[config.mk]
export PLATFORM = asap7
export DESIGN_NAME = shifter_operand_decode
export DESIGN_NICKNAME = d
export VERILOG_FILES = /design/src/rtl/shifter_pkg.sv /design/src/rtl/shifter_operand_calc.sv /design/src/rtl/shifter_operand_decode.sv
export SDC_FILE = /design/constraint.sdc
export NUM_CORES = 1
export LEC_CHECK = 0
export BUFFER_PORTS_ARGS = -buffer_cell BUFx2_ASAP7_75t_R
export CORE_UTILIZATION = 40
export CORNER = BC
export DETAILED_ROUTE_END_ITERATION = 7
export PLACE_DENSITY_LB_ADDON = 0.2
export SLEW_MARGIN = 20
export SYNTH_ARGS = -nofsm -noshare
export SYNTH_HDL_FRONTEND = slang
export SYNTH_SLANG_ARGS = --single-unit
[constraint.sdc]
# times in ps, capacitances in fF
create_clock -name clk -period 280 [get_ports clk]
set_input_delay 28 -clock clk [delete_from_list [all_inputs] [get_ports clk]]
set_output_delay 28 -clock clk [all_outputs]
set_load 5 [all_outputs]
[src/rtl/shifter_pkg.sv]
// Shared types for the operand2 decode stage: the shift opcodes, the decoded entry carried
// through the skid buffer, and the buffer occupancy states.
package shifter_pkg;

  localparam int unsigned DataWidth = 32;
  localparam int unsigned AmtWidth  = 5;

  typedef enum logic [1:0] {
    ShiftLsl = 2'd0,
    ShiftLsr = 2'd1,
    ShiftAsr = 2'd2,
    ShiftRor = 2'd3
  } shift_op_e;

  typedef struct packed {
    logic [DataWidth-1:0] shift_in;
    logic [AmtWidth-1:0]  amount;
    shift_op_e            op;
    logic                 carry;
    logic                 bypass;
    logic [DataWidth-1:0] bypass_out;
    logic                 bypass_carry;
    logic                 err;
  } shift_entry_t;

  typedef enum logic [1:0] {
    StEmpty = 2'd0,
    StOne   = 2'd1,
    StFull  = 2'd2
  } buf_state_e;

  // Entry whose result is fully resolved here and skips the barrel shifter.
  function automatic shift_entry_t make_bypass(input shift_entry_t base,
                                               input logic [DataWidth-1:0] value,
                                               input logic carry_out);
    shift_entry_t e;
    e              = base;
    e.bypass       = 1'b1;
    e.bypass_out   = value;
    e.bypass_carry = carry_out;
    return e;
  endfunction

endpackage

[src/rtl/shifter_operand_calc.sv]
// Combinational decode of ARM operand2 into barrel-shifter controls, resolving the cases the
// 5-bit shifter cannot express (register amounts of 0 or >=32) into a bypass result.
module shifter_operand_calc
  import shifter_pkg::*;
(
  input  logic                 imm_flag,
  input  logic [11:0]          operand2,
  input  logic [DataWidth-1:0] rm_data,
  input  logic [7:0]           rs_amt,
  input  logic                 c_flag,
  output shift_entry_t         entry
);

  logic [3:0]           rot;
  logic [7:0]           imm8;
  shift_op_e            reg_op;
  logic                 amt_is_zero;
  logic                 amt_is_32;
  logic                 amt_over_32;
  logic                 rm_msb;
  logic [DataWidth-1:0] sign_fill;
  shift_entry_t         base;

  assign rot         = operand2[11:8];
  assign imm8        = operand2[7:0];
  assign reg_op      = shift_op_e'(operand2[6:5]);
  assign amt_is_zero = (rs_amt == 8'd0);
  assign amt_is_32   = (rs_amt == 8'd32);
  assign amt_over_32 = (rs_amt > 8'd32);
  assign rm_msb      = rm_data[DataWidth-1];
  assign sign_fill   = {DataWidth{rm_msb}};

  always_comb begin
    base          = '0;
    base.carry    = c_flag;
    base.shift_in = rm_data;
    base.op       = reg_op;
    base.amount   = rs_amt[AmtWidth-1:0];
    entry         = base;

    if (imm_flag) begin
      entry.shift_in = {{(DataWidth-8){1'b0}}, imm8};
      entry.op       = ShiftRor;
      entry.amount   = {rot, 1'b0};
      if (rot == 4'd0) begin
        entry = make_bypass(entry, {{(DataWidth-8){1'b0}}, imm8}, c_flag);
      end
    end else if (!operand2[4]) begin
      entry.amount = operand2[11:7];
    end else if (operand2[7]) begin
      // Multiply / extra load-store space: pass Rm through untouched and flag it.
      entry     = make_bypass(base, rm_data, c_flag);
      entry.err = 1'b1;
    end else if (amt_is_zero) begin
      entry = make_bypass(base, rm_data, c_flag);
    end else begin
      unique case (reg_op)
        ShiftLsl: begin
          if (amt_is_32) begin
            entry = make_bypass(base, '0, rm_data[0]);
          end else if (amt_over_32) begin
            entry = make_bypass(base, '0, 1'b0);
          end
        end
        ShiftLsr: begin
          if (amt_is_32) begin
            entry = make_bypass(base, '0, rm_msb);
          end else if (amt_over_32) begin
            entry = make_bypass(base, '0, 1'b0);
          end
        end
        ShiftAsr: begin
          if (amt_is_32 || amt_over_32) begin
            entry = make_bypass(base, sign_fill, rm_msb);
          end
        end
        ShiftRor: begin
          // Non-zero multiple of 32 rotates back to Rm but still updates carry.
          if (rs_amt[AmtWidth-1:0] == '0) begin
            entry = make_bypass(base, rm_data, rm_msb);
          end
        end
        default: entry = base;
      endcase
    end
  end

endmodule

[src/rtl/shifter_operand_decode.sv]
// Operand2 decode stage feeding barrel_shift_arm; decoded entries are registered behind a
// two-entry valid/ready skid buffer (head drives the outputs, skid catches a stalled accept).
module shifter_operand_decode
  import shifter_pkg::*;
#(
  parameter int unsigned DATA_WIDTH = 32,
  parameter int unsigned ADDR_WIDTH = 5
) (
  input  logic                  clk,
  input  logic                  rst,
  input  logic                  flush,
  input  logic                  in_valid,
  output logic                  in_ready,
  input  logic                  imm_flag,
  input  logic [11:0]           operand2,
  input  logic [DATA_WIDTH-1:0] rm_data,
  input  logic [DATA_WIDTH-1:0] rs_data,
  input  logic                  c_flag,
  output logic                  out_valid,
  input  logic                  out_ready,
  output logic [DATA_WIDTH-1:0] shift_in,
  output logic [ADDR_WIDTH-1:0] shift_amount,
  output logic [1:0]            shift_op,
  output logic                  carry_flag,
  output logic                  bypass,
  output logic [DATA_WIDTH-1:0] bypass_out,
  output logic                  bypass_carry,
  output logic                  decode_err
);

  buf_state_e   state_q, state_d;
  shift_entry_t calc_entry;
  shift_entry_t head_q;
  shift_entry_t skid_q;
  logic         accept;
  logic         pop;
  logic         load_head;
  logic         load_skid;
  logic         head_from_skid;
  logic         unused_rs_hi;

  // Only the low byte of Rs carries a shift amount.
  assign unused_rs_hi = ^rs_data[DATA_WIDTH-1:8];

  shifter_operand_calc u_calc (
    .imm_flag (imm_flag),
    .operand2 (operand2),
    .rm_data  (rm_data),
    .rs_amt   (rs_data[7:0]),
    .c_flag   (c_flag),
    .entry    (calc_entry)
  );

  assign accept = in_valid & in_ready;
  assign pop    = out_valid & out_ready;

  // State register.
  always_ff @(posedge clk) begin
    if (rst) begin
      state_q <= StEmpty;
    end else begin
      state_q <= state_d;
    end
  end

  // Next-state logic; flush wins over a same-cycle accept.
  always_comb begin
    state_d = state_q;
    if (flush) begin
      state_d = StEmpty;
    end else begin
      unique case (state_q)
        StEmpty: if (accept) state_d = StOne;
        StOne: begin
          if (accept && !pop) begin
            state_d = StFull;
          end else if (!accept && pop) begin
            state_d = StEmpty;
          end
        end
        StFull:  if (pop) state_d = StOne;
        default: state_d = StEmpty;
      endcase
    end
  end

  // Handshake outputs; in_ready is held low while reset is asserted.
  always_comb begin
    in_ready  = 1'b0;
    out_valid = 1'b0;
    unique case (state_q)
      StEmpty: in_ready = !rst;
      StOne: begin
        in_ready  = !rst;
        out_valid = 1'b1;
      end
      StFull:  out_valid = 1'b1;
      default: begin
        in_ready  = 1'b0;
        out_valid = 1'b0;
      end
    endcase
  end

  assign load_head      = accept & ((state_q == StEmpty) | ((state_q == StOne) & pop));
  assign load_skid      = accept & (state_q == StOne) & ~pop;
  assign head_from_skid = (state_q == StFull) & pop;

  always_ff @(posedge clk) begin
    if (rst || flush) begin
      head_q <= '0;
      skid_q <= '0;
    end else begin
      if (head_from_skid) begin
        head_q <= skid_q;
      end else if (load_head) begin
        head_q <= calc_entry;
      end
      if (load_skid) begin
        skid_q <= calc_entry;
      end
    end
  end

  assign shift_in     = head_q.shift_in;
  assign shift_amount = head_q.amount;
  assign shift_op     = head_q.op;
  assign carry_flag   = head_q.carry;
  assign bypass       = head_q.bypass;
  assign bypass_out   = head_q.bypass_out;
  assign bypass_carry = head_q.bypass_carry;
  assign decode_err   = head_q.err;

endmodule
* After elaboration in Yosys (flattened, before gate mapping)
Index checks and enable logic that the tools add are counted.
** Cells by class
- Add/sub/neg operators :: 0
- Multipliers :: 0
- Div/mod/pow operators :: 0
- $lt $le $gt $ge :: 1
- Eq/ne operators :: 9
- Shift-type cells :: 0
- Mux-type cells :: 22
- Bitwise operators :: 9
- Reductions and logical operators :: 17
** Operator list (count)
- two-way mux 75 bit :: 5
- one-hot mux 75 bit (4 select lines) :: 1
- two-way mux 35 bit :: 6
- two-way mux 38 bit :: 1
- two-way mux 32 bit :: 1
- equality test 8 x 6 -> 1 bit (second input constant) :: 1
- > comparator 8 x 6 -> 1 bit (second input constant) :: 1
- zero test 8 bit :: 1
- two-way mux 2 bit :: 4
- AND 1 bit :: 7
- equality test 2 bit (second input constant) :: 3
- one-hot mux 2 bit (3 select lines) :: 1
- OR reduction 2 bit :: 3
- zero test 5 bit :: 1
- two-way mux 5 bit :: 1
- equality test 2 x 1 -> 1 bit (second input constant) :: 2
- zero test 2 bit :: 2
- zero test 4 bit :: 1
- != test 2 bit (second input constant) :: 2
- zero test 1 bit :: 3
- != test 3 bit (second input constant) :: 1
- AND reduction 3 bit :: 1
- logical AND 1 bit :: 2
- logical OR 1 bit :: 2
- other kinds (4) :: 5
** Word-level totals
- Flip-flop bits (word level) :: 152
- Bits in latches :: 0
- Memory bits (writable) :: 0
- Memory bits (read-only) :: 0
- Input bits :: 83
- Output and inout bits :: 77
- Word-level logic and storage cells :: 75
- Memories kept :: 0

* Logic depth before layout (Yosys ltp)
Gate-level depths: netlist (run 1).
- Depth in word-level cells :: 10
- Mapped depth :: 8
- Mapped depth without buffers :: 5

* Cells and area by module
A second synthesis (run 1) with hierarchy kept.
** Unflattened totals
- Cells, all modules :: 1119
- Area, all modules :: 129.179 µm²
** By module, submodules not included
- shifter_operand_decode :: instances 1, cells each 953, area each 112.878 µm², seq. area each 44.323 µm²
- shifter_operand_calc :: instances 1, cells each 166, area each 16.300 µm², seq. area each 0.000 µm²

* Worst setup path before layout (run 1)
No wires, ideal clock.
- Path type :: register to register
- Start :: register state_q[1]
- End :: register head_q (netlist bit bypass_out[19])
- Library setup time :: 15.1 ps
- Arrival time :: 193.9 ps
- Data required time :: 264.9 ps
- Setup slack :: 71.0 ps
- Stages on the path, launching flop included :: 8
- Buffers on the path :: 2
- Clock period less this slack :: 209.0 ps
- Cell sequence :: DFFHQNx1 NAND2x1 NOR3x1 BUFx2 BUFx2 OR3x1 OAI21x1 OA21x2
** On the way
- Word-level cells in the longest chain between the ends :: 8
- Elaborated cells between the ends (all ways) :: 15
- Those cells by class :: eq/ne: 2; mux: 3; bitwise: 6; reduce/logical: 4
** RTL lines
- start: declaration :: RTL line shifter_operand_decode.sv:31 : buf_state_e state_q, state_d;
- start signal: assignment :: RTL line shifter_operand_decode.sv:60 : state_q <= StEmpty;
- start signal: assignment :: RTL line shifter_operand_decode.sv:62 : state_q <= state_d;
- equality test 2 x 1 -> 1 bit or equality test 2 bit (tied branches) :: RTL line shifter_operand_decode.sv:91, shifter_operand_decode.sv:105, shifter_operand_decode.sv:107
- OR reduction 2 bit (no source line)
- two-way mux 1 bit :: RTL line shifter_operand_decode.sv:91 : unique case (state_q)
- AND 1 bit :: RTL line shifter_operand_decode.sv:55 : assign pop = out_valid & out_ready;
- AND 1 bit :: RTL line shifter_operand_decode.sv:105 : assign load_head = accept & ((state_q == StEmpty) | ((state_q == StOne) & pop));
- OR 1 bit :: RTL line shifter_operand_decode.sv:105
- AND 1 bit :: RTL line shifter_operand_decode.sv:105
- nonzero test 2 bit (no source line)
- end signal: assignment :: RTL line shifter_operand_decode.sv:115 : head_q <= skid_q;
- end signal: assignment :: RTL line shifter_operand_decode.sv:117 : head_q <= calc_entry;
- end: declaration :: RTL line shifter_operand_decode.sv:33 : shift_entry_t head_q;
Parallel ways exist; a longest one is shown, timed or not.
A chain may end at the register's enable or synchronous reset.

* Final worst setup path (run 1)
- Start :: register state_q[1]
- End :: register head_q (netlist bit bypass_out[0])
The elaborated chain is that of the path after synthesis.

==> impl_metrics.tcl, run 1 <==
set metrics [dict create \
    grt_pass1_wl_mm 4.06 \
    grt_start_max_net_pins 66 \
    clock-sinks 152 \
    routed-wl-m3_mm 1.23 \
    max-vdd-ir-drop_mv 4.28 \
    drt-m2-wl_mm 1.13 \
    die_w_um 18.8 \
    slew_headroom_pct 66.8 \
    setup_violations 0 \
    max_freq_mhz 4110 \
    tns_ps 0 \
    min_path_type "in -> reg" \
    outcome "complete, no violations" \
    post-cts-setup-buffer-count 0 \
    critPathLaunch "state_q[1]" \
    cts.htree.levels 4 \
    drive_gt1_share_pct 45.5 \
    p_leak_nw 84.2 \
    portBuffers 135 \
    synth-seq-cells 152 \
    syn_inst 888 \
    start_util_pct 41.0 \
    tightest_slew_ps 106 \
    core_region_area_um2 276 \
    crit_fanout 65 \
    routedWlPerCell_um 2.29 \
    drtPass1Iterations 4 \
    synthArstFlopShare_pct 0 \
    dr_wl_m4_um 194 \
    powerDensity_nw_per_um2 13800 \
    area_growth_pct 15.4 \
    drtIter0Drc 179 \
    final_common_cell "BUFx2" \
    die_area_um2 354 \
    cp.arrival_ps 292 \
    grt_usage_pct 8.87 \
    drc 0 \
    globalplace.congestion 0.538 \
    worstSetupPathType "reg -> reg" \
    drt-total-wl_mm 2.64 \
    synth_area_um2 113 \
    yosys_warnings 1 \
    syn-mean-instance-area_um2 0.127 \
    pin_count 160 \
    fin_crit_ps 243 \
    start_kind "register" \
    r2r_end "bypass_out[0]" \
    tritoncts "built" \
    route.vias.total 8611 \
    antenna_cells 0 \
    final_nets 1099 \
    synth_ff_type "DFFHQNx1" \
    synth_seq_area_share_pct 39.2 \
    finalCritPeriodShare_pct 86.8 \
    final_cell_mix "BUFx2, DFFHQNx1, INVx1" \
    clkLatencyLatePin_ps 63 \
    cp.required_ps 329 \
    vias_per_cell 7.48 \
    syn-num-nets 971 \
    crit_path_end_kind "register" \
    cap_violations 0 \
    path_clk_slew_ps 14 \
    r2r_start "state_q[1]" \
    cts_buffers 17 \
    rsz0062_at_grt "false" \
    ff2ff_path_depth 6 \
    grt-ovfl-total 0 \
    cp-endpoint "bypass_out[0]" \
    r2r_slack_ps 37 \
    chipHeight_um 18.8 \
    slew_violations 0 \
    cts_buffer_depth 2 \
    grt_pass1_vias 7724 \
    place_hpwl_mm 1.72 \
    finalClockSkew_ps 4.54 \
    final_util_pct 47.3 \
    cts_root_buf "BUFx4" \
    final_hold_viol_count 0 \
    synth_cell_types 33 \
    ant_nets 0 \
    rows 61 \
]
==> critical path, cell delays in order, from the launching register on <==
cell and delay (ps):
DFFHQNx1 54, NAND2x1 31, NOR3x1 24, BUFx6f 26, OR3x1 32, OA211x2 29
AOI211x1 10
==> through the flow <==
| stage | power (W) | cell area [um^2] | setup WS (ps) | instances | hold slack (ps) |
|---|---|---|---|---|---|
| 4_1_cts | 0.00181 | 130 | 45.2 | 1149 | 0.120 |
| 6_report | 0.00180 | 131 | 36.9 | 1151 | 1.25 |
| 3_3_place_gp | 0.00104 | 123 | 45.4 | 1086 | 36.1 |
| 3_5_place_dp | 0.00104 | 123 | 43.8 | 1086 | 36.5 |
| 5_1_grt | 0.00184 | 131 | 29.9 | 1151 | 0.000631 |
| 2_1_floorplan | 0.000994 | 113 | 71.0 | 888 | 35.1 |
==> routing by layer <==
layer / up-vias / track usage, % / share of wire (%)
M1: 3331 / - / -
M2: 4738 / 21.5 / 43
M3: 444 / 16.8 / 46
M4: 98 / 2.42 / 7.3
M5: 0 / 2.61 / 3.3
M6: 0 / 0 / 0
M7: - / 0 / 0
==> report_power, final <==
group | total, W | switching (W) | internal, W
clock network | 0.000777 | 0.000360 | 0.000417
logic | 0.000189 | 0.000113 | 0.0000754
registers | 0.000832 | 0.00000368 | 0.000828
==> cell type report <==
type	count	area [um^2]
clock buffers	20	3.91
clock inverters	12	1.50
fillers	1438	145
inverters	131	5.74
multi-input cells	522	56.6
flip-flops and latches	152	44.3
well taps	122	3.56
repair buffers	192	14.9
==> sequential cells by signal, indices dropped and copies added, names as in the netlist <==
name and count:
skid_q 75, bypass_out 32, shift_in 32, shift_amount 5
shift_op 2, state_q 2, bypass 1, bypass_carry 1
carry_flag 1, decode_err 1
==> synthesized netlist by cell type (3+ instances only) <==
| master | count | area share, % |
|---|---|---|
| OR2x2 | 12 | 0.93 |
| NAND2x1 | 26 | 2.0 |
| OAI21x1 | 30 | 3.1 |
| BUFx2 | 71 | 4.6 |
| AND3x1 | 18 | 1.4 |
| NOR3x1 | 3 | 0.43 |
| OR3x1 | 60 | 4.6 |
| NOR2x1 | 86 | 6.7 |
| AOI211x1 | 5 | 0.77 |
| DFFHQNx1 | 152 | 39 |
| AO21x1 | 10 | 0.77 |
| BUFx3 | 7 | 0.54 |
| AOI221x1 | 4 | 0.72 |
| AOI21x1 | 10 | 1.0 |
| OA21x2 | 98 | 8.8 |
| OA22x2 | 8 | 1.0 |
| AO221x1 | 13 | 1.7 |
| OA222x2 | 24 | 3.7 |
| BUFx6f | 4 | 0.52 |
| AO31x2 | 4 | 0.83 |
| AND4x1 | 6 | 0.54 |
| INVx1 | 130 | 5.0 |
| AO22x1 | 6 | 0.70 |
| AND2x2 | 9 | 0.70 |
| OA211x2 | 82 | 8.5 |
==> worst min-delay path by stage <==
| stage | to | cells after the start | start | slack (ps) |
|---|---|---|---|---|
| floorplan | shift_in[0] | 1 | shift_in[0] | 35 |
| global placement | shift_in[2] | 1 | shift_in[2] | 36 |
| detailed placement | shift_in[2] | 1 | shift_in[2] | 37 |
| CTS | skid_q[41] | 3 | operand2[10] | 0.1 |
| global route | skid_q[40] | 3 | operand2[9] | 0.0006 |
| finish | shift_in[29] | 4 | rm_data[29] | 1 |
==> cells by family (layout without fill, tap and decap cells) <==
kind of cell	after synthesis	after routing	synth area share (%)
buffers and inverters	214	355	10.8
and+or+nand+nor	224	224	17.7
AOI/OAI and AO/OA	297	297	32.2
DFF	152	152	39.2
xor gates and xnor gates	1	1	0.142
==> what timing repair did <==
item / in CTS / in global routing
gates resized for setup: 0 / 0
endpoints found under the hold margin: 35 / 2
hold buffers: 31 / 2
(Power assumes the default switching activity.)
==> run 2, diff against run 1 <==
- ABC_AREA: default -> 1
==> impl_metrics.tcl, run 2 <==
set metrics [dict create \
    outcome "complete, no violations" \
    powerDensity_nw_per_um2 14500 \
    largest_register_ffs 75 \
    cp.arrival_ps 306 \
    path_clk_slew_ps 14 \
    rsz0062_at_grt "false" \
    slew_violations 0 \
    post-cts-setup-buffer-count 0 \
    ant_nets 0 \
    pre_cts_ws_ps 24.0 \
    tightest_slew_ps 112 \
    place_area_um2 128 \
    vias_per_cell 7.01 \
    cap_violations 0 \
    globalplace.congestion 0.532 \
    finalPower_w 0.00203 \
    synth-seq-cells 152 \
    yosysTopAreaCellShare_pct 37.7 \
    cts.htree.levels 4 \
    drtPass1Iterations 4 \
    portBuffers 135 \
    synth_ff_type "DFFHQNx1" \
    yosysTopAreaCell "DFFHQNx1" \
    grt_pass1_wl_mm 4.20 \
    clkLatencyLatePin_ps 62 \
    place_hpwl_mm 1.76 \
    pin_count 160 \
    syn-mean-instance-area_um2 0.126 \
    final_common_cell "BUFx2" \
    grt-ovfl-total 0 \
    rows 63 \
    start_util_pct 40.5 \
    start_kind "register" \
    crit_chain "INVx1 > AND3x1 > BUFx3 > INVx1 > BUFx6f > OA22x2 > AOI21x1" \
    fin_crit_ps 255 \
    core_region_area_um2 290 \
    final_hold_viol_count 0 \
    cp.required_ps 331 \
    syn_inst 934 \
    slew_headroom_pct 65.1 \
    synthArstFlopShare_pct 0 \
    min_path_type "in -> reg" \
    syn-num-nets 1017 \
    grt_usage_pct 9.08 \
    p_leak_nw 87.9 \
    synth_cell_types 32 \
    grt_start_max_net_pins 78 \
    drive_gt1_share_pct 38.1 \
    max_freq_mhz 3920 \
    worstSetupPathType "reg -> reg" \
    die_area_um2 366 \
    setup_ws_ps 24.8 \
    cpMostUsedCell "INVx1" \
    antenna_cells 0 \
    slowest_stage "DFFHQNx1" \
    max-vdd-ir-drop_mv 4.52 \
    clock-sinks 152 \
    drc 0 \
    tritoncts "built" \
    finalCritPeriodShare_pct 91.2 \
    cts_root_buf "BUFx4" \
    largest-register "skid_q" \
    setup_violations 0 \
    drt-total-wl_mm 2.71 \
    nFillCells 1614 \
    crit_fanout 27 \
    grt_pass1_vias 8240 \
    die_w_um 19.1 \
    area_growth_pct 18.6 \
    synth.top_cells.by_count "DFFHQNx1, INVx1, AOI21x1" \
    synthTopCellsByArea "DFFHQNx1, AOI21x1, OA21x2" \
    yosysMostFrequentCell "DFFHQNx1" \
    cts_buffer_depth 2 \
    final_nets 1180 \
    tns_ps 0 \
    route.vias.total 8665 \
    critPathMaxStageDelay_ps 56 \
    yosys_warnings 1 \
    crit_path_end_kind "register" \
    chipHeight_um 19.1 \
    finalClockSkew_ps 3.38 \
    cts_buffers 17 \
    drtIter0Drc 114 \
    routedWlPerCell_um 2.19 \
    synth_seq_area_share_pct 37.7 \
    synth_area_um2 118 \
    fin_area_um2 139 \
    final_cell_mix "BUFx2, DFFHQNx1, INVx1" \
]
==> run 2: changes by cell type in the layout (fill, tap and decap cells not counted), sizes merged, moves of 17 or more <==
cell | previous run | this run
BUF | 212 | 243
OR4 | 2 | 29
OA211 | 82 | 9
OA222 | 24 | 0
AO21 | 10 | 98
NOR2 | 86 | 29
OR3 | 60 | 0
NAND2 | 26 | 74
NAND3 | 0 | 25
AOI21 | 10 | 122
OA22 | 8 | 25
==> run 2: worst paths after layout <==
check,startpoint,end,slack (ps),cells past startpoint
max,state_q[1],bypass_out[12],25,7
max reg2reg,state_q[1],bypass_out[12],25,7
min,operand2[5],skid_q[36],4,4
min reg2reg,shift_op[0],shift_op[0],43,1
==> run 2: layout make-up <==
class	count	area (um^2)	share of cell area [%]
timing repair buffer	222	17.4	12.5
inverter	128	5.74	4.12
clock buffer	21	4.91	3.53
multi-input combinational	576	61.2	43.9
sequential	152	44.3	31.8
clock inverter	11	2.13	1.53
tap	126	3.67	2.64
==> run 2: repair_timing <==
action | 4_1_cts | 5_1_grt
endpoints found under the hold margin | 106 | 1
hold buffers | 63 | 1
resized for setup | 0 | 0
endpoints found under the setup margin | 0 | 0
==> run 2: cells by family (layout without fill, tap and decap cells) <==
family / after synthesis / after routing / synth area share, %
buf+inv: 206 / 382 / 10.3
xor+xnor: 2 / 2 / 0.273
simple gates: 203 / 203 / 17.4
flops: 152 / 152 / 37.7
compound gates: 371 / 371 / 34.4
==> run 2: power by group <==
part	switching, W	leakage, nW	internal (W)	total [W]
registers	0.00000595	25.0	0.000832	0.000838
logic	0.000152	56.9	0.0000997	0.000252
clock network	0.000397	5.93	0.000541	0.000938
==> run 2: worst max-delay path, delay by kind of cell (launching register included) <==
family	cells	cell delay (ps)
AOI/OAI and AO/OA	2	34
and+or+nand+nor	1	31
buffers and inverters	4	113
DFF	1	56
==> run 2: metal layers <==
| metal | up-vias | track usage (%) | wire length (um) |
|---|---|---|---|
| M1 | 3446 | - | - |
| M6 | 0 | 0 | 0 |
| M2 | 4738 | 22.4 | 1180 |
| M3 | 393 | 17.4 | 1260 |
| M5 | 0 | 2.48 | 78 |
| M4 | 88 | 2.02 | 192 |
| M7 | - | 0 | 0 |
==> run 2: through the flow <==
step	hold WS, ps	util (%)	cells
after floorplan	31.8	-	934
after global placement	43.6	44.0	1140
after detailed placement	43.3	44.0	1140
after CTS	0.494	48.0	1235
after global routing	2.60	48.0	1236
final	4.17	48.0	1236
